This run uses the ASAP7 PDK with modified .lib files. The gates' delay, capacitance and power values were changed, so the results differ from those of the original ASAP7. The other PDK files (.lef, .gds, wire RC) are unchanged.

==> src/rtl/score_keeper.sv <==
// +----------------------------------------------------------------------+
// | score_keeper: parametrised BCD score with streak multiplier,          |
// | saturation, persistent high score and seven-segment display drive.   |
// | Rev 1.0                                                              |
// +----------------------------------------------------------------------+
`default_nettype none

module score_keeper #(
    parameter int                  DIGITS      = 4,
    parameter logic [4*DIGITS-1:0] POINTS_BCD  = 16'h0010,
    parameter int                  STREAK_STEP = 4,
    parameter int                  MULT_MAX    = 4
) (
    input  logic                  CLOCK_50,
    input  logic                  reset,
    input  logic                  start_n,
    input  logic                  clear_n,
    input  logic                  beat_tick,
    input  logic                  hit,
    input  logic                  miss,
    input  logic                  show_high,
    output logic [4*DIGITS-1:0]   score_bcd,
    output logic [4*DIGITS-1:0]   high_bcd,
    output logic                  running,
    output logic                  busy,
    output logic [2:0]            mult,
    output logic                  overflow,
    output logic [6:0]            HEX0,
    output logic [6:0]            HEX1,
    output logic [6:0]            HEX2,
    output logic [6:0]            HEX3,
    output logic [6:0]            HEX4,
    output logic [6:0]            HEX5
);

    localparam int              c_W    = 4 * DIGITS;
    localparam logic [c_W-1:0]  c_ALL9 = {DIGITS{4'h9}};

    typedef enum logic [0:0] {
        ST_IDLE = 1'b0,
        ST_ADD  = 1'b1
    } state_t;

    state_t          r_state;
    logic [2:0]      r_remaining;
    logic [7:0]      r_streak;
    logic [c_W-1:0]  r_score;
    logic [c_W-1:0]  r_high;
    logic            r_running;
    logic            r_busy;
    logic            r_overflow;

    logic [1:0]      r_start_sync;
    logic [1:0]      r_clear_sync;
    logic            r_start_prev;
    logic            r_clear_prev;
    logic            w_start_edge;
    logic            w_clear_edge;

    logic [c_W:0]    w_sum;
    logic [8:0]      w_mult_raw;
    logic [2:0]      w_mult;
    logic [c_W-1:0]  w_sel;
    logic [6:0]      w_hex [6];

    function automatic logic [c_W:0] bcd_add(input logic [c_W-1:0] a,
                                             input logic [c_W-1:0] b);
        logic [c_W-1:0] sum;
        logic           carry;
        logic [4:0]     d;
        sum   = '0;
        carry = 1'b0;
        for (int i = 0; i < DIGITS; i++) begin
            d = {1'b0, a[4*i +: 4]} + {1'b0, b[4*i +: 4]} + {4'b0, carry};
            if (d > 5'd9) begin
                d     = d - 5'd10;
                carry = 1'b1;
            end else begin
                carry = 1'b0;
            end
            sum[4*i +: 4] = d[3:0];
        end
        return {carry, sum};
    endfunction

    function automatic logic [6:0] seg7(input logic [3:0] v);
        case (v)
            4'd0:    seg7 = 7'h40;
            4'd1:    seg7 = 7'h79;
            4'd2:    seg7 = 7'h24;
            4'd3:    seg7 = 7'h30;
            4'd4:    seg7 = 7'h19;
            4'd5:    seg7 = 7'h12;
            4'd6:    seg7 = 7'h02;
            4'd7:    seg7 = 7'h78;
            4'd8:    seg7 = 7'h00;
            4'd9:    seg7 = 7'h10;
            default: seg7 = 7'h7F;
        endcase
    endfunction

    // Keys are raw pins: two-flop synchroniser, then a falling-edge detect.
    always_ff @(posedge CLOCK_50 or posedge reset) begin
        if (reset) begin
            r_start_sync <= 2'b11;
            r_clear_sync <= 2'b11;
            r_start_prev <= 1'b1;
            r_clear_prev <= 1'b1;
        end else begin
            r_start_sync <= {r_start_sync[0], start_n};
            r_clear_sync <= {r_clear_sync[0], clear_n};
            r_start_prev <= r_start_sync[1];
            r_clear_prev <= r_clear_sync[1];
        end
    end

    assign w_start_edge = r_start_prev & ~r_start_sync[1];
    assign w_clear_edge = r_clear_prev & ~r_clear_sync[1];

    assign w_sum      = bcd_add(r_score, POINTS_BCD);
    assign w_mult_raw = 9'd1 + 9'(32'(r_streak) / STREAK_STEP);
    assign w_mult     = (w_mult_raw > 9'(MULT_MAX)) ? 3'(MULT_MAX) : w_mult_raw[2:0];

    always_ff @(posedge CLOCK_50 or posedge reset) begin
        if (reset) begin
            r_state     <= ST_IDLE;
            r_remaining <= 3'd0;
            r_streak    <= 8'd0;
            r_score     <= '0;
            r_high      <= '0;
            r_running   <= 1'b0;
            r_busy      <= 1'b0;
            r_overflow  <= 1'b0;
        end else if (w_clear_edge) begin
            // BCD digits are weighted like binary nibbles, so a plain compare orders them.
            if (r_score > r_high) begin
                r_high <= r_score;
            end
            r_score     <= '0;
            r_streak    <= 8'd0;
            r_overflow  <= 1'b0;
            r_running   <= 1'b0;
            r_busy      <= 1'b0;
            r_state     <= ST_IDLE;
            r_remaining <= 3'd0;
        end else if (w_start_edge && !r_running) begin
            r_score    <= '0;
            r_streak   <= 8'd0;
            r_overflow <= 1'b0;
            r_running  <= 1'b1;
        end else begin
            case (r_state)
                ST_IDLE: begin
                    if (beat_tick && r_running) begin
                        if (miss) begin
                            r_streak <= 8'd0;
                        end else if (hit) begin
                            r_streak    <= (r_streak == 8'hFF) ? 8'hFF : r_streak + 8'd1;
                            r_remaining <= w_mult;
                            r_busy      <= 1'b1;
                            r_state     <= ST_ADD;
                        end
                    end
                end
                ST_ADD: begin
                    if (w_sum[c_W] || r_overflow) begin
                        r_score    <= c_ALL9;
                        r_overflow <= 1'b1;
                    end else begin
                        r_score <= w_sum[c_W-1:0];
                    end
                    r_remaining <= r_remaining - 3'd1;
                    if (r_remaining == 3'd1) begin
                        r_state <= ST_IDLE;
                        r_busy  <= 1'b0;
                    end
                end
                default: begin
                    r_state <= ST_IDLE;
                    r_busy  <= 1'b0;
                end
            endcase
        end
    end

    assign w_sel = show_high ? r_high : r_score;

    generate
        for (genvar gi = 0; gi < 6; gi++) begin : g_hex
            logic [6:0] r_seg;
            if (gi < DIGITS) begin : g_digit
                always_ff @(posedge CLOCK_50 or posedge reset) begin
                    if (reset) begin
                        r_seg <= 7'h40;
                    end else begin
                        r_seg <= seg7(w_sel[4*gi +: 4]);
                    end
                end
            end else begin : g_blank
                assign r_seg = 7'h7F;
            end
            assign w_hex[gi] = r_seg;
        end
    endgenerate

    assign score_bcd = r_score;
    assign high_bcd  = r_high;
    assign running   = r_running;
    assign busy      = r_busy;
    assign mult      = w_mult;
    assign overflow  = r_overflow;
    assign HEX0      = w_hex[0];
    assign HEX1      = w_hex[1];
    assign HEX2      = w_hex[2];
    assign HEX3      = w_hex[3];
    assign HEX4      = w_hex[4];
    assign HEX5      = w_hex[5];

endmodule

`default_nettype wire
==> config.mk <==
export PLATFORM = asap7
export DESIGN_NAME = score_keeper
export DESIGN_NICKNAME = d
export VERILOG_FILES = /design/src/rtl/score_keeper.sv
export SDC_FILE = /design/constraint.sdc
export NUM_CORES = 1
export LEC_CHECK = 0
export BUFFER_PORTS_ARGS = -buffer_cell BUFx2_ASAP7_75t_R
export CORE_MARGIN = 2
export CORE_UTILIZATION = 60
export CORNER = TC
export DETAILED_ROUTE_END_ITERATION = 16
export PLACE_DENSITY = 0.84
export REMOVE_ABC_BUFFERS = 1
export SLEW_MARGIN = 20
export SYNTH_ARGS = -nofsm -noshare
export SYNTH_HDL_FRONTEND = slang
export SYNTH_SLANG_ARGS = --single-unit
export TC_NLDM_LIB_FILES = /design/modified/asap7sc7p5t_AO_RVT_TT_nldm_211120.lib /design/modified/asap7sc7p5t_INVBUF_RVT_TT_nldm_220122.lib /design/modified/asap7sc7p5t_OA_RVT_TT_nldm_211120.lib /design/modified/asap7sc7p5t_SIMPLE_RVT_TT_nldm_211120.lib /design/modified/asap7sc7p5t_SEQ_RVT_TT_nldm_220123.lib
export TNS_END_PERCENT = 100
==> constraint.sdc <==
# times in ps, capacitances in fF
create_clock -name CLOCK_50 -period 1060 [get_ports CLOCK_50]
set_input_delay 53 -clock CLOCK_50 [delete_from_list [all_inputs] [get_ports CLOCK_50]]
set_output_delay 53 -clock CLOCK_50 [all_outputs]
set_load 1 [all_outputs]
==> asap7_excerpts/config.mk <==
# Some lines of asap7/config.mk
# The design's config.mk overrides what is set with ?=.
export DONT_USE_CELLS          = *x1p*_ASAP7* *xp*_ASAP7*
export DONT_USE_CELLS          += SDF* ICG*
export PLACE_DENSITY ?= 0.60
export MIN_ROUTING_LAYER       ?= M2
export MIN_CLK_ROUTING_LAYER   ?= M4
export MAX_ROUTING_LAYER       ?= M7
==> asap7_excerpts/tech.lef <==
# Some lines of asap7/lef/asap7_tech_1x_201209.lef
LAYER M1
  TYPE ROUTING ;
  DIRECTION VERTICAL ;
  PITCH 0.036 ;
  WIDTH 0.018 ;
END M1
LAYER M2
  TYPE ROUTING ;
  DIRECTION HORIZONTAL ;
  WIDTH 0.018 ;
  PITCH 0.045 0.036 ;
END M2
LAYER M3
  TYPE ROUTING ;
  DIRECTION VERTICAL ;
  PITCH 0.036 ;
  WIDTH 0.018 ;
END M3
LAYER M4
  TYPE ROUTING ;
  DIRECTION HORIZONTAL ;
  PITCH 0.048 ;
  WIDTH 0.024 ;
END M4
LAYER M5
  TYPE ROUTING ;
  DIRECTION VERTICAL ;
  PITCH 0.048 ;
  WIDTH 0.024 ;
END M5
LAYER M6
  TYPE ROUTING ;
  DIRECTION HORIZONTAL ;
  PITCH 0.064 ;
  WIDTH 0.032 ;
END M6
LAYER M7
  TYPE ROUTING ;
  DIRECTION VERTICAL ;
  PITCH 0.064 ;
  WIDTH 0.032 ;
  TYPE ROUTING ;
  DIRECTION VERTICAL ;
END M7
# Some lines of asap7/lef/asap7sc7p5t_28_R_1x_220121a.lef
SITE asap7sc7p5t
  CLASS CORE ;
  SIZE 0.054 BY 0.270 ;
END asap7sc7p5t
==> asap7_excerpts/setRC.tcl <==
# Some lines of asap7/setRC.tcl
# Resistance in kohm and capacitance in fF, per um of wire. Final timing uses extracted values instead.
set_layer_rc -layer M2 -resistance 4.62311E-02 -capacitance 1.84542E-01
set_layer_rc -layer M3 -resistance 3.63251E-02 -capacitance 1.53955E-01
set_layer_rc -layer M4 -resistance 2.03083E-02 -capacitance 1.89434E-01
set_layer_rc -layer M5 -resistance 1.93005E-02 -capacitance 1.71593E-01
set_layer_rc -layer M6 -resistance 1.18619E-02 -capacitance 1.76146E-01
set_layer_rc -layer M7 -resistance 1.25311E-02 -capacitance 1.47030E-01
set_wire_rc -signal -resistance 3.23151E-02 -capacitance 1.73323E-01
set_wire_rc -clock -resistance 5.13971E-02 -capacitance 1.44549E-01
==> asap7_excerpts/modified/cells.lib <==
/* Modified .lib (not the original ASAP7 values) */
/* An excerpt, not the whole library; the values are the modified ones that the flow read. It holds,
   for a selection of cell families, the type with the most total area after synthesis (run 1). It
   also covers part of the worst setup path after layout (run 1). Some of that path's arcs have
   their delay table, with only the index points near the path's slews and loads. Of an arc's
   conditions, only those that set its delay on the path are kept. Further tables are examples, with
   their first few index points only. Units and nominal conditions, the same in each file, are given
   once. Other cells, attributes and tables are omitted. */
/* /design/modified/asap7sc7p5t_AO_RVT_TT_nldm_211120.lib (modified) */
library (asap7sc7p5t_AO_RVT_TT_nldm_211120) {
  delay_model : table_lookup;
  capacitive_load_unit (1,ff);
  leakage_power_unit : "1pW";
  time_unit : "1ps";
  voltage_unit : "1V";
  nom_voltage : 0.7;
  lu_table_template (delay_template_7x7_x1) {
    variable_1 : input_net_transition;
    variable_2 : total_output_net_capacitance;
  }
  power_lut_template (power_template_7x7_x1) {
    variable_1 : input_transition_time;
    variable_2 : total_output_net_capacitance;
  }
  cell (AO21x1_ASAP7_75t_R) {
    area : 0.08748;
    leakage_power () {
      value : 131.04;
    }
    pin (Y) {
      direction : output;
      function : "(A1 * A2) + (B)";
      internal_power () {
        related_pin : "B";
        when : "(!A1 * !A2)";
        rise_power (power_template_7x7_x1) {
          index_1 ("5, 10, 20");
          index_2 ("0.72, 1.44, 2.88");
          values ( \
            "0.0960184, 0.0998697, 0.103023", \
            "0.0920664, 0.0957001, 0.0989691", \
            "0.0881942, 0.0912567, 0.0953819" \
          );
        }
      }
    }
    pin (A1) {
      direction : input;
      capacitance : 0.45594;
      rise_capacitance : 0.45594;
      fall_capacitance : 0.448933;
    }
    pin (A2) {
      direction : input;
      capacitance : 0.467416;
      rise_capacitance : 0.467416;
      fall_capacitance : 0.46708;
    }
    pin (B) {
      direction : input;
      capacitance : 0.468004;
      rise_capacitance : 0.462898;
      fall_capacitance : 0.468004;
    }
  }
  cell (AO221x1_ASAP7_75t_R) {
    area : 0.1458;
    pin (Y) {
      direction : output;
      function : "(A1 * A2) + (B1 * B2) + (C)";
      timing () {
        related_pin : "B1";
        timing_sense : positive_unate;
        timing_type : combinational;
        when : "(A1 * !A2 * B2 * !C)";
        cell_fall (delay_template_7x7_x1) {
          index_1 ("40, 80, 160");
          index_2 ("0.72, 1.44, 2.88");
          values ( \
            "68.4312, 75.2251, 86.2141", \
            "83.2887, 90.191, 101.805", \
            "103.969, 111.439, 123.232" \
          );
        }
      }
    }
    pin (A1) {
      direction : input;
      capacitance : 0.386966;
      rise_capacitance : 0.381235;
      fall_capacitance : 0.386966;
    }
    pin (A2) {
      direction : input;
      capacitance : 0.358837;
      rise_capacitance : 0.357021;
      fall_capacitance : 0.358837;
    }
    pin (B1) {
      direction : input;
      capacitance : 0.424626;
      rise_capacitance : 0.424469;
      fall_capacitance : 0.424626;
    }
    pin (B2) {
      direction : input;
      capacitance : 0.397662;
      rise_capacitance : 0.397662;
      fall_capacitance : 0.393112;
    }
    pin (C) {
      direction : input;
      capacitance : 0.39496;
      rise_capacitance : 0.389707;
      fall_capacitance : 0.39496;
    }
  }
  cell (AO32x1_ASAP7_75t_R) {
    area : 0.11664;
    pin (Y) {
      direction : output;
      function : "(A1 * A2 * A3) + (B1 * B2)";
      timing () {
        related_pin : "A3";
        timing_sense : positive_unate;
        timing_type : combinational;
        when : "(A1 * A2 * B1 * !B2)";
        cell_fall (delay_template_7x7_x1) {
          index_1 ("10, 20, 40");
          index_2 ("2.88, 5.76");
          values ( \
            "75.5946, 94.4999", \
            "80.6325, 99.5285", \
            "90.2829, 109.204" \
          );
        }
      }
    }
    pin (A1) {
      direction : input;
      capacitance : 0.411967;
      rise_capacitance : 0.408779;
      fall_capacitance : 0.411967;
    }
    pin (A2) {
      direction : input;
      capacitance : 0.341835;
      rise_capacitance : 0.341835;
      fall_capacitance : 0.338809;
    }
    pin (A3) {
      direction : input;
      capacitance : 0.381568;
      rise_capacitance : 0.381568;
      fall_capacitance : 0.378062;
    }
    pin (B1) {
      direction : input;
      capacitance : 0.363302;
      rise_capacitance : 0.363302;
      fall_capacitance : 0.36329;
    }
    pin (B2) {
      direction : input;
      capacitance : 0.328929;
      rise_capacitance : 0.328929;
      fall_capacitance : 0.324289;
    }
  }
  cell (AOI21x1_ASAP7_75t_R) {
    area : 0.11664;
    pin (Y) {
      direction : output;
      function : "(!A1 * !B) + (!A2 * !B)";
      timing () {
        related_pin : "B";
        timing_sense : negative_unate;
        timing_type : combinational;
        when : "(A1 * !A2)";
        cell_rise (delay_template_7x7_x1) {
          index_1 ("20, 40, 80");
          index_2 ("5.76, 11.52");
          values ( \
            "65.1147, 106.987", \
            "77.6153, 119.21", \
            "101.254, 144.977" \
          );
        }
      }
    }
    pin (A1) {
      direction : input;
      capacitance : 0.912266;
      rise_capacitance : 0.901041;
      fall_capacitance : 0.912266;
    }
    pin (A2) {
      direction : input;
      capacitance : 0.789897;
      rise_capacitance : 0.789897;
      fall_capacitance : 0.789221;
    }
    pin (B) {
      direction : input;
      capacitance : 0.930183;
      rise_capacitance : 0.930183;
      fall_capacitance : 0.928568;
    }
  }
  cell (AOI221x1_ASAP7_75t_R) {
    area : 0.20412;
    pin (Y) {
      direction : output;
      function : "(!A1 * !B1 * !C) + (!A1 * !B2 * !C) + (!A2 * !B1 * !C) + (!A2 * !B2 * !C)";
      timing () {
        related_pin : "B1";
        timing_sense : negative_unate;
        timing_type : combinational;
        when : "(A1 * !A2 * B2 * !C)";
        cell_fall (delay_template_7x7_x1) {
          index_1 ("80, 160");
          index_2 ("1.44, 2.88");
          values ( \
            "70.0455, 91.2096", \
            "93.4274, 121.31" \
          );
        }
      }
    }
    pin (A1) {
      direction : input;
      capacitance : 0.723467;
      rise_capacitance : 0.709767;
      fall_capacitance : 0.723467;
    }
    pin (A2) {
      direction : input;
      capacitance : 0.685079;
      rise_capacitance : 0.677965;
      fall_capacitance : 0.685079;
    }
    pin (B1) {
      direction : input;
      capacitance : 0.723207;
      rise_capacitance : 0.713005;
      fall_capacitance : 0.723207;
    }
    pin (B2) {
      direction : input;
      capacitance : 0.689706;
      rise_capacitance : 0.684618;
      fall_capacitance : 0.689706;
    }
    pin (C) {
      direction : input;
      capacitance : 0.712788;
      rise_capacitance : 0.712788;
      fall_capacitance : 0.712185;
    }
  }
}
/* /design/modified/asap7sc7p5t_INVBUF_RVT_TT_nldm_220122.lib (modified) */
library (asap7sc7p5t_INVBUF_RVT_TT_nldm_211120) {
  lu_table_template (delay_template_7x7_x1) {
    variable_1 : input_net_transition;
    variable_2 : total_output_net_capacitance;
  }
  cell (BUFx2_ASAP7_75t_R) {
    area : 0.0729;
    leakage_power () {
      value : 166.44;
    }
    pin (Y) {
      direction : output;
      function : "A";
      timing () {
        related_pin : "A";
        timing_sense : positive_unate;
        timing_type : combinational;
        cell_rise (delay_template_7x7_x1) {
          index_1 ("5, 10");
          index_2 ("1.44, 2.88");
          values ( \
            "18.1674, 21.7244", \
            "20.0745, 23.5567" \
          );
        }
      }
    }
    pin (A) {
      direction : input;
      capacitance : 0.411395;
      rise_capacitance : 0.411395;
      fall_capacitance : 0.411357;
    }
  }
  cell (INVx1_ASAP7_75t_R) {
    area : 0.04374;
    leakage_power () {
      value : 75.2034;
    }
    pin (Y) {
      direction : output;
      function : "!A";
      timing () {
        related_pin : "A";
        timing_sense : negative_unate;
        timing_type : combinational;
        cell_rise (delay_template_7x7_x1) {
          index_1 ("5, 10");
          index_2 ("0.72, 1.44");
          values ( \
            "9.25558, 13.1873", \
            "11.6571, 15.5653" \
          );
        }
      }
    }
    pin (A) {
      direction : input;
      capacitance : 0.576533;
      rise_capacitance : 0.576533;
      fall_capacitance : 0.576272;
    }
  }
}
/* /design/modified/asap7sc7p5t_OA_RVT_TT_nldm_211120.lib (modified) */
library (asap7sc7p5t_OA_RVT_TT_nldm_211120) {
  lu_table_template (delay_template_7x7_x1) {
    variable_1 : input_net_transition;
    variable_2 : total_output_net_capacitance;
  }
  cell (OA211x2_ASAP7_75t_R) {
    area : 0.11664;
    leakage_power () {
      value : 177.46;
    }
    pin (Y) {
      direction : output;
      function : "(A1 * B * C) + (A2 * B * C)";
      timing () {
        related_pin : "A1";
        timing_sense : positive_unate;
        timing_type : combinational;
        cell_rise (delay_template_7x7_x1) {
          index_1 ("80, 160, 320");
          index_2 ("1.44, 2.88");
          values ( \
            "83.0168, 90.882", \
            "103.648, 111.738", \
            "128.982, 138.064" \
          );
        }
      }
    }
    pin (A1) {
      direction : input;
      capacitance : 0.385593;
      rise_capacitance : 0.381667;
      fall_capacitance : 0.385593;
    }
    pin (A2) {
      direction : input;
      capacitance : 0.408357;
      rise_capacitance : 0.408154;
      fall_capacitance : 0.408357;
    }
    pin (B) {
      direction : input;
      capacitance : 0.311111;
      rise_capacitance : 0.311111;
      fall_capacitance : 0.306164;
    }
    pin (C) {
      direction : input;
      capacitance : 0.319519;
      rise_capacitance : 0.319519;
      fall_capacitance : 0.312726;
    }
  }
}
/* /design/modified/asap7sc7p5t_SIMPLE_RVT_TT_nldm_211120.lib (modified) */
library (asap7sc7p5t_SIMPLE_RVT_TT_nldm_211120) {
  lu_table_template (delay_template_7x7_x1) {
    variable_1 : input_net_transition;
    variable_2 : total_output_net_capacitance;
  }
  power_lut_template (power_template_7x7_x1) {
    variable_1 : input_transition_time;
    variable_2 : total_output_net_capacitance;
  }
  cell (AND2x2_ASAP7_75t_R) {
    area : 0.08748;
    leakage_power () {
      value : 104.85;
    }
    pin (Y) {
      direction : output;
      function : "(A * B)";
      timing () {
        related_pin : "A";
        timing_sense : positive_unate;
        timing_type : combinational;
        cell_rise (delay_template_7x7_x1) {
          index_1 ("5, 10, 20");
          index_2 ("1.44, 2.88");
          values ( \
            "34.9264, 41.3668", \
            "37.1036, 43.5246", \
            "41.2529, 47.6629" \
          );
        }
      }
    }
    pin (A) {
      direction : input;
      capacitance : 0.367328;
      rise_capacitance : 0.367328;
      fall_capacitance : 0.357278;
    }
    pin (B) {
      direction : input;
      capacitance : 0.400005;
      rise_capacitance : 0.399779;
      fall_capacitance : 0.400005;
    }
  }
  cell (MAJx2_ASAP7_75t_R) {
    area : 0.13122;
    leakage_power () {
      value : 178.943;
    }
    pin (Y) {
      direction : output;
      function : "(A * B) + (A * C) + (B * C)";
      timing () {
        related_pin : "A";
        timing_sense : positive_unate;
        timing_type : combinational;
        cell_rise (delay_template_7x7_x1) {
          index_1 ("5, 10, 20");
          index_2 ("1.44, 2.88, 5.76");
          values ( \
            "22.0246, 25.9328, 32.5686", \
            "23.5238, 27.4242, 34.0597", \
            "26.8114, 30.6965, 37.3312" \
          );
        }
      }
    }
    pin (A) {
      direction : input;
      capacitance : 0.45419;
      rise_capacitance : 0.453913;
      fall_capacitance : 0.45419;
    }
    pin (B) {
      direction : input;
      capacitance : 0.85706;
      rise_capacitance : 0.850265;
      fall_capacitance : 0.85706;
    }
    pin (C) {
      direction : input;
      capacitance : 0.728848;
      rise_capacitance : 0.728848;
      fall_capacitance : 0.728215;
    }
  }
  cell (NAND2x1_ASAP7_75t_R) {
    area : 0.08748;
    leakage_power () {
      value : 114.957;
    }
    pin (Y) {
      direction : output;
      function : "(!A) + (!B)";
      timing () {
        related_pin : "A";
        timing_sense : negative_unate;
        timing_type : combinational;
        cell_rise (delay_template_7x7_x1) {
          index_1 ("5, 10, 20");
          index_2 ("0.72, 1.44, 2.88");
          values ( \
            "14.2166, 18.2776, 26.1982", \
            "16.5667, 20.761, 28.6552", \
            "21.5785, 25.6937, 33.6857" \
          );
        }
      }
      internal_power () {
        related_pin : "B";
        rise_power (power_template_7x7_x1) {
          index_1 ("5, 10");
          index_2 ("0.72, 1.44");
          values ( \
            "0.106642, 0.110884", \
            "0.102447, 0.105771" \
          );
        }
      }
    }
    pin (A) {
      direction : input;
      capacitance : 0.732735;
      rise_capacitance : 0.732735;
      fall_capacitance : 0.705939;
    }
    pin (B) {
      direction : input;
      capacitance : 0.732845;
      rise_capacitance : 0.731744;
      fall_capacitance : 0.732845;
    }
  }
  cell (NOR2x1_ASAP7_75t_R) {
    area : 0.08748;
    leakage_power () {
      value : 68.9328;
    }
    pin (Y) {
      direction : output;
      function : "(!A * !B)";
      timing () {
        related_pin : "A";
        timing_sense : negative_unate;
        timing_type : combinational;
        cell_rise (delay_template_7x7_x1) {
          index_1 ("5, 10, 20");
          index_2 ("0.72, 1.44");
          values ( \
            "11.2054, 14.5927", \
            "13.0207, 16.4348", \
            "15.903, 19.702" \
          );
        }
      }
    }
    pin (A) {
      direction : input;
      capacitance : 0.991346;
      rise_capacitance : 0.954106;
      fall_capacitance : 0.991346;
    }
    pin (B) {
      direction : input;
      capacitance : 1.00701;
      rise_capacitance : 1.00701;
      fall_capacitance : 1.00456;
    }
  }
  cell (OR3x1_ASAP7_75t_R) {
    area : 0.08748;
    leakage_power () {
      value : 75.0777;
    }
    pin (Y) {
      direction : output;
      function : "(A) + (B) + (C)";
      timing () {
        related_pin : "A";
        timing_sense : positive_unate;
        timing_type : combinational;
        cell_rise (delay_template_7x7_x1) {
          index_1 ("5, 10");
          index_2 ("0.72, 1.44, 2.88");
          values ( \
            "17.9613, 22.0927, 29.9439", \
            "20.2235, 24.3471, 32.2107" \
          );
        }
      }
    }
    pin (A) {
      direction : input;
      capacitance : 0.544188;
      rise_capacitance : 0.544188;
      fall_capacitance : 0.542259;
    }
    pin (B) {
      direction : input;
      capacitance : 0.508817;
      rise_capacitance : 0.498404;
      fall_capacitance : 0.508817;
    }
    pin (C) {
      direction : input;
      capacitance : 0.50908;
      rise_capacitance : 0.497695;
      fall_capacitance : 0.50908;
    }
  }
  cell (TIEHIx1_ASAP7_75t_R) {
    area : 0.04374;
    leakage_power () {
      value : 0.675161;
    }
    pin (H) {
      direction : output;
      function : "1";
    }
  }
  cell (XNOR2x2_ASAP7_75t_R) {
    area : 0.16038;
    leakage_power () {
      value : 293.306;
    }
    pin (Y) {
      direction : output;
      function : "(A * B) + (!A * !B)";
      timing () {
        related_pin : "A";
        timing_sense : positive_unate;
        timing_type : combinational;
        when : "B";
        cell_rise (delay_template_7x7_x1) {
          index_1 ("5, 10");
          index_2 ("1.44, 2.88, 5.76");
          values ( \
            "25.6957, 30.0322, 37.4794", \
            "27.0505, 31.3865, 38.8352" \
          );
        }
      }
    }
    pin (A) {
      direction : input;
      capacitance : 0.81703;
      rise_capacitance : 0.81345;
      fall_capacitance : 0.81703;
    }
    pin (B) {
      direction : input;
      capacitance : 0.789892;
      rise_capacitance : 0.789892;
      fall_capacitance : 0.702047;
    }
  }
}
/* /design/modified/asap7sc7p5t_SEQ_RVT_TT_nldm_220123.lib (modified) */
library (asap7sc7p5t_SEQ_RVT_TT_nldm_220123) {
  lu_table_template (delay_template_7x7) {
    variable_1 : input_net_transition;
    variable_2 : total_output_net_capacitance;
  }
  power_lut_template (passive_power_template_7x1) {
    variable_1 : input_transition_time;
  }
  cell (DFFASRHQNx1_ASAP7_75t_R) {
    area : 0.37908;
    leakage_power () {
      value : 320.296;
    }
    pin (QN) {
      direction : output;
      function : "IQN";
      timing () {
        related_pin : "CLK";
        timing_sense : non_unate;
        timing_type : rising_edge;
        cell_rise (delay_template_7x7) {
          index_1 ("20, 40");
          index_2 ("2.88, 5.76, 11.52, 23.04");
          values ( \
            "79.2061, 95.1426, 122.6, 174.408", \
            "85.5048, 101.446, 128.876, 180.861" \
          );
        }
      }
    }
    pin (CLK) {
      direction : input;
      capacitance : 0.444383;
      rise_capacitance : 0.444383;
      fall_capacitance : 0.442652;
      internal_power () {
        when : "(!D * !RESETN * !SETN * !QN)";
        rise_power (passive_power_template_7x1) {
          index_1 ("5, 10");
          values ( \
            "0.138847, 0.137336" \
          );
        }
      }
    }
    pin (D) {
      direction : input;
      capacitance : 0.539212;
      rise_capacitance : 0.539212;
      fall_capacitance : 0.536405;
    }
    pin (RESETN) {
      direction : input;
      capacitance : 0.710198;
      rise_capacitance : 0.710198;
      fall_capacitance : 0.707831;
    }
    pin (SETN) {
      direction : input;
      capacitance : 1.03627;
      rise_capacitance : 1.03415;
      fall_capacitance : 1.03627;
    }
    ff (IQN,IQNN) {
      clear : "!SETN";
      clocked_on : "CLK";
      next_state : "!D";
      preset : "!RESETN";
    }
  }
}
# results with the modified .lib
Word-level counts from Yosys, hierarchy flattened:

Memories as Yosys holds them, arrays and structs flattened. A register that Yosys moved wholly into a read port is not among the register bits.
Index checks and enable logic that the tools add are counted.

* memories kept: 4
* bits in read-only memories: 448
* register bits: 53
* bits of input ports: 8

* multiplexer cells: 47
* magnitude comparators: 6
* bitwise gates (word level): 5
* add/subtract/negate cells: 11
* reductions and logical operators: 16
* equal/unequal tests: 8

Memories
* (name not given): depth 16, bits a word 7, read ports 1, clocked after memory_dff 1, write ports 0, line 87 `case (v)`
* (name not given): depth 16, bits a word 7, read ports 1, clocked after memory_dff 1, write ports 0, line 87
* (name not given): depth 16, bits a word 7, read ports 1, clocked after memory_dff 1, write ports 0, line 87
* (name not given): depth 16, bits a word 7, read ports 1, clocked after memory_dff 1, write ports 0, line 87

Operators with widths (number)
* $mux 16: 5
* $mux 8: 7
* $mux 1: 22
* $mux 3: 6
* $gt 16x16->1: 1
* $mux 4: 4
* $sub 4x4->4 const B: 4
* $gt 5x4->1 const B: 3
* $add 4x1->5: 2
* $ne 3x3->1 const B: 3
* $reduce_bool 3->1: 3
* $add 8x1->8 const B: 1
* $eq 8x8->1 const B: 1
* $reduce_bool 4->1: 2
* $add 1x6->7 const A: 1
* $gt 7x3->1 const B: 1
* $ne 3x1->1 const B: 2
* $pmux 3 s2: 1
* $reduce_and 2->1: 3
* $add 4x1->5 const B: 1
* $add 5x1->5: 1
* $reduce_and 5->1: 1
* $gt 4x4->1 const B: 1
* $pmux 1 s2: 2
* other kinds (11): 15

Logic depth before layout (Yosys ltp):

Gate-level depths: netlist (run 1).

* word-level depth: 16
* gate-level depth with buffers: 10
* depth with buffers taken out: 6

Worst setup path after synthesis (run 1):

No wires, ideal clock.

* path type: reg-to-reg
* start point: register r_score[2] (netlist: score_bcd[2])
* end point: register r_high[2] (netlist: high_bcd[2])
* period minus slack after synthesis: 493.7 ps
* arrival: 485.0 ps
* path slack: 566.3 ps
* stages on the path, launching flop included: 10
* setup time: 8.7 ps
* path through: DFFASRHQNx1 XOR2x1 AOI221x1 AO221x1 AO32x1 BUFx6f BUFx4 AO211x2 OA211x2 BUFx6f

* cells in the longest elaborated chain, start to end: 2

Ends and longest elaborated chain
* start, declared: line 47 `logic [c_W-1:0] r_score;`
* start signal, assigned: line 167 `r_score <= c_ALL9;`
* start signal, assigned: line 170 `r_score <= w_sum[c_W-1:0];`
* $gt 16x16->1: line 136 `if (r_score > r_high) begin`
* $reduce_and 2->1 (no source line)
* end signal, assigned: line 137 `r_high <= r_score;`
* end, declared: line 48 `logic [c_W-1:0] r_high;`

Several ways; a longest one is shown, not always the timed one.
A chain may end at the register's enable or synchronous reset.

Final worst setup path (run 1):

* start point: register r_score[11] (netlist: score_bcd[11])
* end point: register r_high[6] (netlist: high_bcd[6])

* cells in the longest elaborated chain, start to end: 2

Ends and longest elaborated chain (line)
* $gt 16x16->1: 136
* $reduce_and 2->1 (no source line)

No other way between the ends.

Use of the excerpt's cells after synthesis (run 1):

Cells by type
* DFFASRHQNx1: number 81, area of all instances 30.705 um^2
* AO21x1: number 65, area of all instances 5.686 um^2
* NAND2x1: number 51, area of all instances 4.461 um^2
* BUFx2: number 48, area of all instances 3.499 um^2
* INVx1: number 70, area of all instances 3.062 um^2
* OA211x2: number 24, area of all instances 2.799 um^2
* AND2x2: number 31, area of all instances 2.712 um^2
* AOI21x1: number 15, area of all instances 1.750 um^2
* NOR2x1: number 17, area of all instances 1.487 um^2
* OR3x1: number 16, area of all instances 1.400 um^2
* AO221x1: number 8, area of all instances 1.166 um^2
* XNOR2x2: number 7, area of all instances 1.123 um^2
* AO32x1: number 9, area of all instances 1.050 um^2
* AOI221x1: number 3, area of all instances 0.612 um^2
* MAJx2: number 1, area of all instances 0.131 um^2
* TIEHIx1: number 1, area of all instances 0.044 um^2
* other types (35): number 186, area of all instances 24.217 um^2
* total: number 633, area of all instances 85.905 um^2

Slew, load and delay along the final worst setup path (run 1):

Loads are pin plus wire capacitance. Wire resistance can move a delay away from a plain table lookup.

* path type: reg-to-reg
* clock arrival at the launching flip-flop: 64.9 ps

Arcs
* DFFASRHQNx1: pins CLK->QN, edges rise->rise, wire delay to the input 0.0 ps, input slew 24.4 ps, load capacitance 10.01 fF, cell delay 116.1 ps, arrival at the output 181.1 ps
* AOI221x1: pins B1->Y, edges rise->fall, wire delay to the input 0.9 ps, input slew 116.7 ps, load capacitance 2.38 fF, cell delay 96.4 ps, arrival at the output 278.4 ps
* AO221x1: pins B1->Y, edges fall->fall, wire delay to the input 0.2 ps, input slew 112.4 ps, load capacitance 0.41 fF, cell delay 88.6 ps, arrival at the output 367.2 ps
* AO32x1: pins A3->Y, edges fall->fall, wire delay to the input 0.0 ps, input slew 23.1 ps, load capacitance 5.05 fF, cell delay 96.1 ps, arrival at the output 463.3 ps
* AOI21x1: pins B->Y, edges fall->rise, wire delay to the input 0.5 ps, input slew 78.0 ps, load capacitance 9.11 fF, cell delay 124.7 ps, arrival at the output 588.4 ps
* OA211x2: pins A1->Y, edges rise->rise, wire delay to the input 2.3 ps, input slew 180.4 ps, load capacitance 0.89 fF, cell delay 103.7 ps, arrival at the output 694.4 ps

* arrival: 694.5 ps
* required time: 1103.4 ps
* path slack: 408.9 ps

# results with the modified .lib
==> results of run 1 <==
## critical path: stages (launching register included)
cell and delay (ps):
DFFASRHQNx1 116, AOI221x1 96, AO221x1 89, AO32x1 96, AOI21x1 125, OA211x2 104
## placed cells by master, fill, tap and decap left out, types with 8 or more instances in the layout
master and count:
AND2x2 31, NAND2x1 51, NOR2x1 17, TIEHIx1 95, AO211x2 17, OAI21x1 14
INVx1 69, OR2x2 14, OA211x2 24, AO32x1 9, OR3x1 16, AO21x1 65
AND3x1 15, BUFx4 10, BUFx2 77, DFFASRHQNx1 81, AOI21x1 15, OA21x2 19
AO22x1 11, AO221x1 8, INVx2 8
## kinds of logic after synthesis
| kind of cell | synth area share |
|---|---|
| flops | 0.3574 |
| xor+xnor | 0.02648 |
| fa+ha+maj | 0.001527 |
| compound gates | 0.2970 |
| buf+inv | 0.1477 |
| other cells | 0.0005092 |
| simple gates | 0.1694 |
## state kept, by name, indices dropped and copies added (netlist names)
register and flops:
HEX0 7, HEX1 7, HEX2 7, HEX3 7, busy 1, high_bcd 16, overflow 1, r_clear_prev 1
r_clear_sync 2, r_remaining 3, r_start_prev 1, r_start_sync 2, r_state 1, r_streak 8, running 1, score_bcd 16
## stage by stage
| stage | cell area (um2) | setup WS (ps) | total power, mW | util |
|---|---|---|---|---|
| finish | 92.67 | 408.9 | 0.3097 | 0.6719 |
| CTS | 92.41 | 302.0 | 0.3080 | 0.6700 |
| detailed placement | 90.24 | 305.0 | 0.2535 | 0.6542 |
| global route | 92.67 | 395.7 | 0.3236 | 0.6719 |
| floorplan | 82.11 | 392.5 | 0.2144 | - |
| global placement | 90.24 | 315.3 | 0.2502 | 0.6542 |
## power groups by stage
stage	Sequential [mW]	Clock [mW]	Combinational [mW]
4_1_cts	0.0666	0.0550	0.186
5_1_grt	0.0681	0.0581	0.197
3_3_place_gp	0.0671	0	0.183
3_5_place_dp	0.0675	0	0.186
6_report	0.0669	0.0544	0.188
2_1_floorplan	0.0642	0	0.150
## routing by layer
metal | global-route usage | routed length (um)
M2 | 0.1581 | 571
M5 | 0.02101 | 44
M4 | 0.02037 | 134
M3 | 0.1724 | 904
M6 | 0 | 0
M7 | 0 | 0
## final cells by class
cell class | instances | share of cell area
multi-input combinational | 382 | 0.4583
sequential | 81 | 0.3313
timing repair buffer | 82 | 0.06624
inverter | 92 | 0.05192
tie | 95 | 0.04484
tap | 86 | 0.02706
clock buffer | 13 | 0.01762
clock inverter | 3 | 0.002675
## worst min-delay path by stage
stage / startpoint / to / depth (start not counted)
after floorplan: clear_n / r_clear_sync[0] / 0
after global placement: r_clear_sync[0] / r_clear_sync[1] / 1
after detailed placement: r_clear_sync[0] / r_clear_sync[1] / 1
after CTS: reset / HEX2[4] / 2
after global routing: reset / HEX2[4] / 2
final: reset / HEX2[3] / 2
==> results.md, run 1 <==
* Clock sinks at 81
* I/O pins at 88
* Vias at 5,916
* Count leader, synth: DFFASRHQNx1
* Max-slew violations at 0
* Register bit total from synthesis at 81
* Htree depth at 3
* Syn. warnings at 1
* Core footprint at 137.9 um2
* Latest clock arrival within the worst-skew pair at 66 ps
* Top cell type's share of synthesized area at 0.3574
* Multi-input gate area at 42.47 um2
* R2r startpoint: score_bcd[11]
* Pleak at 72.47 nW
* Chip height at 15.97 um
* FF-to-FF path depth at 5
* Placed Cells at 812
* Total Wirelength at 1654 um
* GP Congestion at 0.6129
* Critical Path Sink: high_bcd[6]
* Initial cell density of the core at 0.6228
* Seq/Total Area, Yosys at 0.3574
* Antenna diode instance count at 0
* Ranking of synthesized cells by area: DFFASRHQNx1 (36%), AO21x1 (6.6%), NAND2x1 (5.2%)
* FMAX at 1536 MHz
* Post-CTS setup buffers at 0
* Seq. cell area at 30.71 um2
* Final Hold Vio Count at 0
* Finish-stage setup viols at 0
* Post-Synthesis Cells at 633
* Total gr overflow at 0
* Area leader, netlist: DFFASRHQNx1
* Clk slew on worst S/H paths at 26 ps
* Dpl hpwl at 1299 um
* Slew HR at 0.3920
* Reg-to-Reg End: high_bcd[6]
* CTS Buffer Depth at 2
* # nets final at 751
* Switching Fraction at 0.4592
* Cts hold-fix bufs at 4
* ANT nets after route at 0
* Number of vias per cell at 7.094
* Drt drc at 0
* Initial DRC count at 162
* Total GRT Usage at 0.07710
* Post-Syn Area at 85.91 um2
* First-pass GRT wire length at 2643 um
* CP max FO at 16
* P_int at 0.1674 mW
* Largest net degree at the start of global routing at 46
* Synthesis-to-finish area growth at 7.876%
* Fraction of layout cells with a size suffix above 1 at 0.3382
* First drt pass iteration count at 4
* Worst Setup Start Kind: register
* Post-cts gate resize count at 0
* Comb power frac at 0.608
* Root buf cell: BUFx4
* Clk_skew at 4.181 ps
* IO Port Bufs at 73
* Worst Path Arrival at 695 ps
* Async S/R FF share, synth at 1.000
* Hold/Removal Path Class: input port to asynchronous set/reset pin
* Clock power share at 0.176
* Vias in the first global route at 5,275
* RSZ-0062 raised after global routing: no
* TritonCTS clock tree: done
* Chip width at 15.97 um
* DR WL/cell at 1.983 um
* Min Tclk post-route at 651.1 ps
* CP Capture Type: register
* WS Path Type: register to register
* Status: completed
* Tcrit/Tclk final at 0.6143
* FP Rows at 43
* Sequential Power Share at 0.216
* Worst-Margin Slew at 194.6 ps
* Switching power at 0.1422 mW
* Synth top cells by count: DFFASRHQNx1 (81), INVx1 (70), AO21x1 (65)
* Fillers at 720
* Cell Count, Final, Fillers Out at 834
* CP startpoint: score_bcd[11]
* Die area at 254.9 um2
* Setup TNS at 0 ps
* Maximum capacitance violations at 0
* Primary FF master, synth: DFFASRHQNx1
* Final hold slack at 13.40 ps
* Syn_area_per_cell at 0.1357 um2
* Cell area power density at 3342 mW/mm2
* Distinct cells, synth at 51
* R2R setup slack at 409 ps
* Total CTS buffers at 9
* CP required at 1103 ps
* Peak VDD IR at 1.401 mV
Power figures use the tool's default switching activity.
==> inputs of run 2 (changes only) <==
--- a/config.mk
+++ b/config.mk
@@ -7,10 +7,10 @@
 export LEC_CHECK = 0
 export BUFFER_PORTS_ARGS = -buffer_cell BUFx2_ASAP7_75t_R
 export CORE_MARGIN = 2
-export CORE_UTILIZATION = 60
+export CORE_UTILIZATION = 59
 export CORNER = TC
 export DETAILED_ROUTE_END_ITERATION = 16
-export PLACE_DENSITY = 0.84
+export PLACE_DENSITY = 0.83
 export REMOVE_ABC_BUFFERS = 1
 export SLEW_MARGIN = 20
 export SYNTH_ARGS = -nofsm -noshare
==> constraint.sdc (replaced) <==
# times in ps, capacitances in fF
create_clock -name CLOCK_50 -period 680 [get_ports CLOCK_50]
set_input_delay 34 -clock CLOCK_50 [delete_from_list [all_inputs] [get_ports CLOCK_50]]
set_output_delay 34 -clock CLOCK_50 [all_outputs]
set_load 1 [all_outputs]
# results with the modified .lib
==> results.md, run 2 (same netlist as run 1, synthesis figures left out) <==
* Wire length on M3 at 929 um (was 904 um)
* Multi-input gate area at 42.47 um2 (unchanged)
* Fillers at 715 (was 720)
* Final core utilization at 0.6537 (was 0.6719)
* Pleak at 73.08 nW (was 72.47 nW)
* FF-to-FF path depth at 6 (was 5)
* Total gr overflow at 0 (unchanged)
* Clock power share at 0.200 (was 0.176)
* I/O pins at 88 (unchanged)
* Clock sinks at 81 (unchanged)
* Htree depth at 3 (unchanged)
* Clk slew on worst S/H paths at 26 ps (about the same)
* CTS Buffer Depth at 2 (unchanged)
* Initial cell density of the core at 0.6032 (was 0.6228)
* Most common cell after layout, fill and taps aside: TIEHIx1 (unchanged)
* Tcrit/Tclk final at 0.9254 (was 0.6143)
* CP max stage delay at 116 ps (was 125 ps)
* First drt pass iteration count at 4 (unchanged)
* FP Rows at 44 (was 43)
* Largest net degree at the start of global routing at 53 (was 46)
* Kind of cell adding the most delay to the critical path: compound AO/OA/AOI/OAI gates (unchanged)
* Overall Power at 0.4934 mW (was 0.3097 mW)
* Fraction of layout cells with a size suffix above 1 at 0.3391 (was 0.3382)
* Peak VDD IR at 1.618 mV (was 1.401 mV)
* Core footprint at 142.4 um2 (was 137.9 um2)
* WS Path Type: register to register (unchanged)
* Routed wl M4 at 151 um (was 134 um)
* ANT nets after route at 0 (unchanged)
* RSZ-0062 raised after global routing: no (unchanged)
* Total GRT Usage at 0.07952 (was 0.07710)
* Drt drc at 0 (unchanged)
* Initial DRC count at 202 (was 162)
* Switching Fraction at 0.4507 (was 0.4592)
* Total Wirelength at 1718 um (was 1654 um)
* Worst Setup Start Kind: register (unchanged)
* Levels on crit path at 6 (was 5)
* Chip height at 16.07 um (was 15.97 um)
* Root buf cell: BUFx4 (unchanged)
* TritonCTS clock tree: done (unchanged)
* Setup TNS at 0 ps (unchanged)
* Worst Path Arrival at 673 ps (was 695 ps)
* CP cell instances: AOI221x1 -> AO221x1 -> AO32x1 -> BUFx3 -> AOI21x1 -> OA211x2 (was AOI221x1 -> AO221x1 -> AO32x1 -> AOI21x1 -> OA211x2)
* Hold/Removal Path Class: input port to asynchronous set/reset pin (unchanged)
* Most frequent cells in the layout: TIEHIx1 (95), DFFASRHQNx1 (81), BUFx2 (79), INVx1 (69), AO21x1 (65) (was TIEHIx1 (95), DFFASRHQNx1 (81), BUFx2 (77), INVx1 (69), AO21x1 (65))
* CP required at 724 ps (was 1103 ps)
* Die area at 258.1 um2 (was 254.9 um2)
* Number of vias per cell at 7.122 (was 7.094)
* FMAX at 1589 MHz (was 1536 MHz)
* M2 Routed Length at 579 um (was 571 um)
* P_int at 0.2709 mW (was 0.1674 mW)
* Slew HR at 0.3567 (was 0.3920)
* Status: completed (unchanged)
* Max-slew violations at 0 (unchanged)
* # nets final at 752 (was 751)
* Antenna diode instance count at 0 (unchanged)
* Chip width at 16.07 um (was 15.97 um)
* Cell area power density at 5300 mW/mm2 (was 3342 mW/mm2)
* Maximum capacitance violations at 0 (unchanged)
* Total CTS buffers at 9 (unchanged)
* IO Port Bufs at 73 (unchanged)
* Clk_skew at 4.975 ps (was 4.181 ps)
* CP Capture Type: register (unchanged)
* Latest clock arrival within the worst-skew pair at 67 ps (was 66 ps)
* Seq. cell area at 30.71 um2 (unchanged)
* CP max FO at 17 (was 16)
* Synthesis-to-finish area growth at 8.368% (was 7.876%)
* First-pass GRT wire length at 2745 um (was 2643 um)
* PnR worst setup slack at 50.71 ps (was 408.9 ps)
* Worst-Margin Slew at 205.9 ps (was 194.6 ps)
* Vias in the first global route at 5,607 (was 5,275)
* Min Tclk post-route at 629.3 ps (was 651.1 ps)
* DR WL/cell at 2.053 um (was 1.983 um)
* Finish-stage setup viols at 0 (unchanged)
* Dpl hpwl at 1330 um (was 1299 um)
* Placed Cells at 815 (was 812)
* Dpl ws at 62.63 ps (was 305.0 ps)
* Cell Count, Final, Fillers Out at 837 (was 834)
* Switching power at 0.2224 mW (was 0.1422 mW)
* Sequential Power Share at 0.212 (was 0.216)
* Final Hold Vio Count at 0 (unchanged)
* Comb power frac at 0.587 (was 0.608)
* Worst path slowest cell: DFFASRHQNx1 (was AOI21x1)
* GP Congestion at 0.6049 (was 0.6129)
* Vias at 5,961 (was 5,916)
* CP bufs+invs at 1 (was 0)
## run 2: cell types whose count changed in the layout (fill, tap and decap cells not counted)
cell / previous run / this run
BUFx3: 3 / 4
INVx5: 3 / 2
BUFx4f: 1 / 0
BUFx2: 77 / 79
BUFx6f: 3 / 1
BUFx16f: 1 / 3
## run 2: stage by stage
step / hold slack, ps / area, um2
floorplan: 22.28 / 82.11
global placement: 39.15 / 90.38
detailed placement: 39.22 / 90.38
CTS: 11.53 / 93.09
global route: 11.83 / 93.09
finish: 8.791 / 93.09
## run 2: path summary, 6_finish.rpt
| check | to | start | slack, ps |
|---|---|---|---|
| worst max-delay path | high_bcd[1] | score_bcd[11] | 51 |
| worst min-delay path | HEX2[2] | reset | 9 |
| worst max register to register | high_bcd[1] | score_bcd[11] | 51 |
| worst min register to register | r_clear_sync[1] | r_clear_sync[0] | 55 |
| max in group asynchronous | r_remaining[1] | reset | 529 |
| min in group CLOCK_50 | r_streak[7] | miss | 14 |
## run 2: power groups by stage
stage                     sequential (mW)  clock [mW]  combinational, mW
after floorplan                     0.100           0              0.234
after global placement              0.105           0              0.282
after detailed placement            0.106           0              0.288
after CTS                           0.104       0.100              0.289
after global routing                0.107       0.104              0.304
final                               0.105      0.0988              0.290
## run 2: cell type report
type,instances,share of cell area
clock buffers,14,0.02287
clock inverters,2,0.001566
inverters,92,0.05168
multi-input cells,382,0.4562
flip-flops and latches,81,0.3298
well taps,88,0.02756
tie cells,95,0.04464
repair buffers,83,0.06562
## run 2: timing repair
action	in CTS	in global routing
gates resized for setup	0	0
endpoints found under the hold margin	2	0
setup buffers	0	0
hold buffers	6	0
## run 2: per-layer routing
layer,vias to the layer above,track usage,part of all wire
M2,3252,0.1594,0.34
M7,-,0,0
M1,2241,-,-
M3,396,0.1798,0.54
M4,72,0.02089,0.088
M6,0,0,0
M5,0,0.02249,0.033
==> inputs of run 3 (changes only) <==
--- a/config.mk
+++ b/config.mk
@@ -6,11 +6,13 @@
 export NUM_CORES = 1
 export LEC_CHECK = 0
 export BUFFER_PORTS_ARGS = -buffer_cell BUFx2_ASAP7_75t_R
+export CELL_PAD_IN_SITES_DETAIL_PLACEMENT = 0
+export CELL_PAD_IN_SITES_GLOBAL_PLACEMENT = 2
 export CORE_MARGIN = 2
-export CORE_UTILIZATION = 59
+export CORE_UTILIZATION = 39
 export CORNER = TC
 export DETAILED_ROUTE_END_ITERATION = 16
-export PLACE_DENSITY = 0.83
+export PLACE_DENSITY_LB_ADDON = 0.1
 export REMOVE_ABC_BUFFERS = 1
 export SLEW_MARGIN = 20
 export SYNTH_ARGS = -nofsm -noshare
# results with the modified .lib
==> results.md, run 3 (same netlist as run 1, synthesis figures left out) <==
* Status: completed (unchanged)
* Most frequent cells in the layout: TIEHIx1 (95), DFFASRHQNx1 (81), BUFx2 (80), INVx1 (69), AO21x1 (65) (was TIEHIx1 (95), DFFASRHQNx1 (81), BUFx2 (79), INVx1 (69), AO21x1 (65))
* Hold path depth at 2
* Total gr overflow at 0 (unchanged)
* Clk slew on worst S/H paths at 29 ps (was 26 ps)
* Worst Path Arrival at 647 ps (was 673 ps)
* Post-route cell area at 93.71 um2 (was 93.09 um2)
* Dpl ws at 86.38 ps (was 62.63 ps)
* Synthesis-to-finish area growth at 9.081% (was 8.368%)
* Total Wirelength at 1873 um (was 1718 um)
* First-pass GRT wire length at 2914 um (was 2745 um)
* CP required at 725 ps (was 724 ps)
* Drt drc at 0 (unchanged)
* Min Tclk post-route at 602.4 ps (was 629.3 ps)
* Vias in the first global route at 5,371 (was 5,607)
* Dpl hpwl at 1414 um (was 1330 um)
* RSZ-0062 raised after global routing: no (unchanged)
* Root buf cell: BUFx4 (unchanged)
* Fillers at 1,146 (was 715)
* Slew HR at 0.4054 (was 0.3567)
* Antenna diode instance count at 0 (unchanged)
* Final Hold Vio Count at 0 (unchanged)
* Initial cell density of the core at 0.3997 (was 0.6032)
* Initial DRC count at 171 (was 202)
* FP Rows at 54 (was 44)
* CP max FO at 16 (was 17)
* Max-slew violations at 0 (unchanged)
* Chip width at 18.84 um (was 16.07 um)
* Seq. cell area at 30.71 um2 (unchanged)
* Most common cell after layout, fill and taps aside: TIEHIx1 (unchanged)
* First drt pass iteration count at 4 (unchanged)
* Total CTS buffers at 9 (unchanged)
* Post-CTS setup buffers at 0 (unchanged)
* Fraction of layout cells with a size suffix above 1 at 0.3426 (was 0.3391)
* Worst Setup Start Kind: register (unchanged)
* Post-cts gate resize count at 0 (unchanged)
* FMAX at 1660 MHz (was 1589 MHz)
* Pleak at 73.04 nW (was 73.08 nW)
* Largest net degree at the start of global routing at 43 (was 53)
* ANT nets after route at 0 (unchanged)
* FF-to-FF path depth at 5 (was 6)
* PnR worst setup slack at 77.60 ps (was 50.71 ps)
* Clock sinks at 81 (unchanged)
* Placed cell area at 91.29 um2 (was 90.38 um2)
* I/O pins at 88 (unchanged)
* Total GRT Usage at 0.06231 (was 0.07952)
* Die area at 355.0 um2 (was 258.1 um2)
* # nets final at 756 (was 752)
* DR WL/cell at 2.175 um (was 2.053 um)
* Clk_skew at 4.847 ps (was 4.975 ps)
* Vias at 5,867 (was 5,961)
* Finish-stage setup viols at 0 (unchanged)
* Worst-Margin Slew at 190.3 ps (was 205.9 ps)
* Chip height at 18.84 um (was 16.07 um)
* WS Path Type: register to register (unchanged)
* GP Congestion at 0.5370 (was 0.6049)
* Tcrit/Tclk final at 0.8859 (was 0.9254)
* IO Port Bufs at 73 (unchanged)
* Core footprint at 214.9 um2 (was 142.4 um2)
* Number of vias per cell at 6.814 (was 7.122)
* Maximum capacitance violations at 0 (unchanged)
* Latest clock arrival within the worst-skew pair at 68 ps (was 67 ps)
* TritonCTS clock tree: done (unchanged)
* CP Capture Type: register (unchanged)
* CTS Buffer Depth at 2 (unchanged)
* Hold/Removal Path Class: input port to register (was input port to asynchronous set/reset pin)
* Peak VDD IR at 1.460 mV (was 1.618 mV)
* Cell area power density at 5174 mW/mm2 (was 5300 mW/mm2)
* Htree depth at 3 (unchanged)
* Multi-input gate area at 42.47 um2 (unchanged)
* Setup TNS at 0 ps (unchanged)
==> run 3: cell type report <==
cell class	instances	share of cell area
Inverter	92	0.05135
Clock inverter	3	0.002489
Sequential cell	81	0.3277
Tie cell	95	0.04434
Tap cell	108	0.03361
Timing Repair Buffer	87	0.06939
Multi-Input combinational cell	382	0.4532
Clock buffer	13	0.01789
==> run 3: through the flow <==
stage          cells  total power, mW  hold slack, ps  utilization
6_report         861           0.4848           10.53       0.4360
5_1_grt          861           0.5123           8.386       0.4360
4_1_cts          861           0.4904           9.972       0.4360
3_5_place_dp     838           0.3998           39.17       0.4247
3_3_place_gp     838           0.3968           39.06       0.4247
2_1_floorplan    650           0.3342           22.28            -
==> run 3: timing repair <==
item,4_1_cts,5_1_grt
endpoints found under the hold margin,4,0
hold buffers,7,0
setup endpoints to repair,0,0
==> run 3: worst paths after layout <==
check | to | start | slack, ps
setup reg to reg | high_bcd[6] | score_bcd[11] | 78
max in group asynchronous | HEX3[6] | reset | 515
hold / removal | r_streak[7] | miss | 11
min in group asynchronous | HEX0[1] | reset | 17
setup / recovery | high_bcd[6] | score_bcd[11] | 78
hold reg to reg | r_clear_sync[1] | r_clear_sync[0] | 55
==> run 3: routing by layer <==
layer	vias to the layer above	routed length [um]	global-route usage
M1	2249	-	-
M4	60	108	0.01717
M2	3301	764	0.1393
M7	-	0	0
M6	0	0	0
M3	257	945	0.1281
M5	0	54	0.01765
==> run 3: worst max-delay path, cell delays in order (launching register included) <==
cell         delay, ps
DFFASRHQNx1        116
AOI221x1            92
AO221x1             88
AO32x1              72
AOI21x1            105
OA211x2            105
==> run 3: power by group <==
group	internal, mW	switching [mW]
sequential	0.0737	0.0307
combinational	0.146	0.146
clock	0.0395	0.0488
total	0.259	0.226
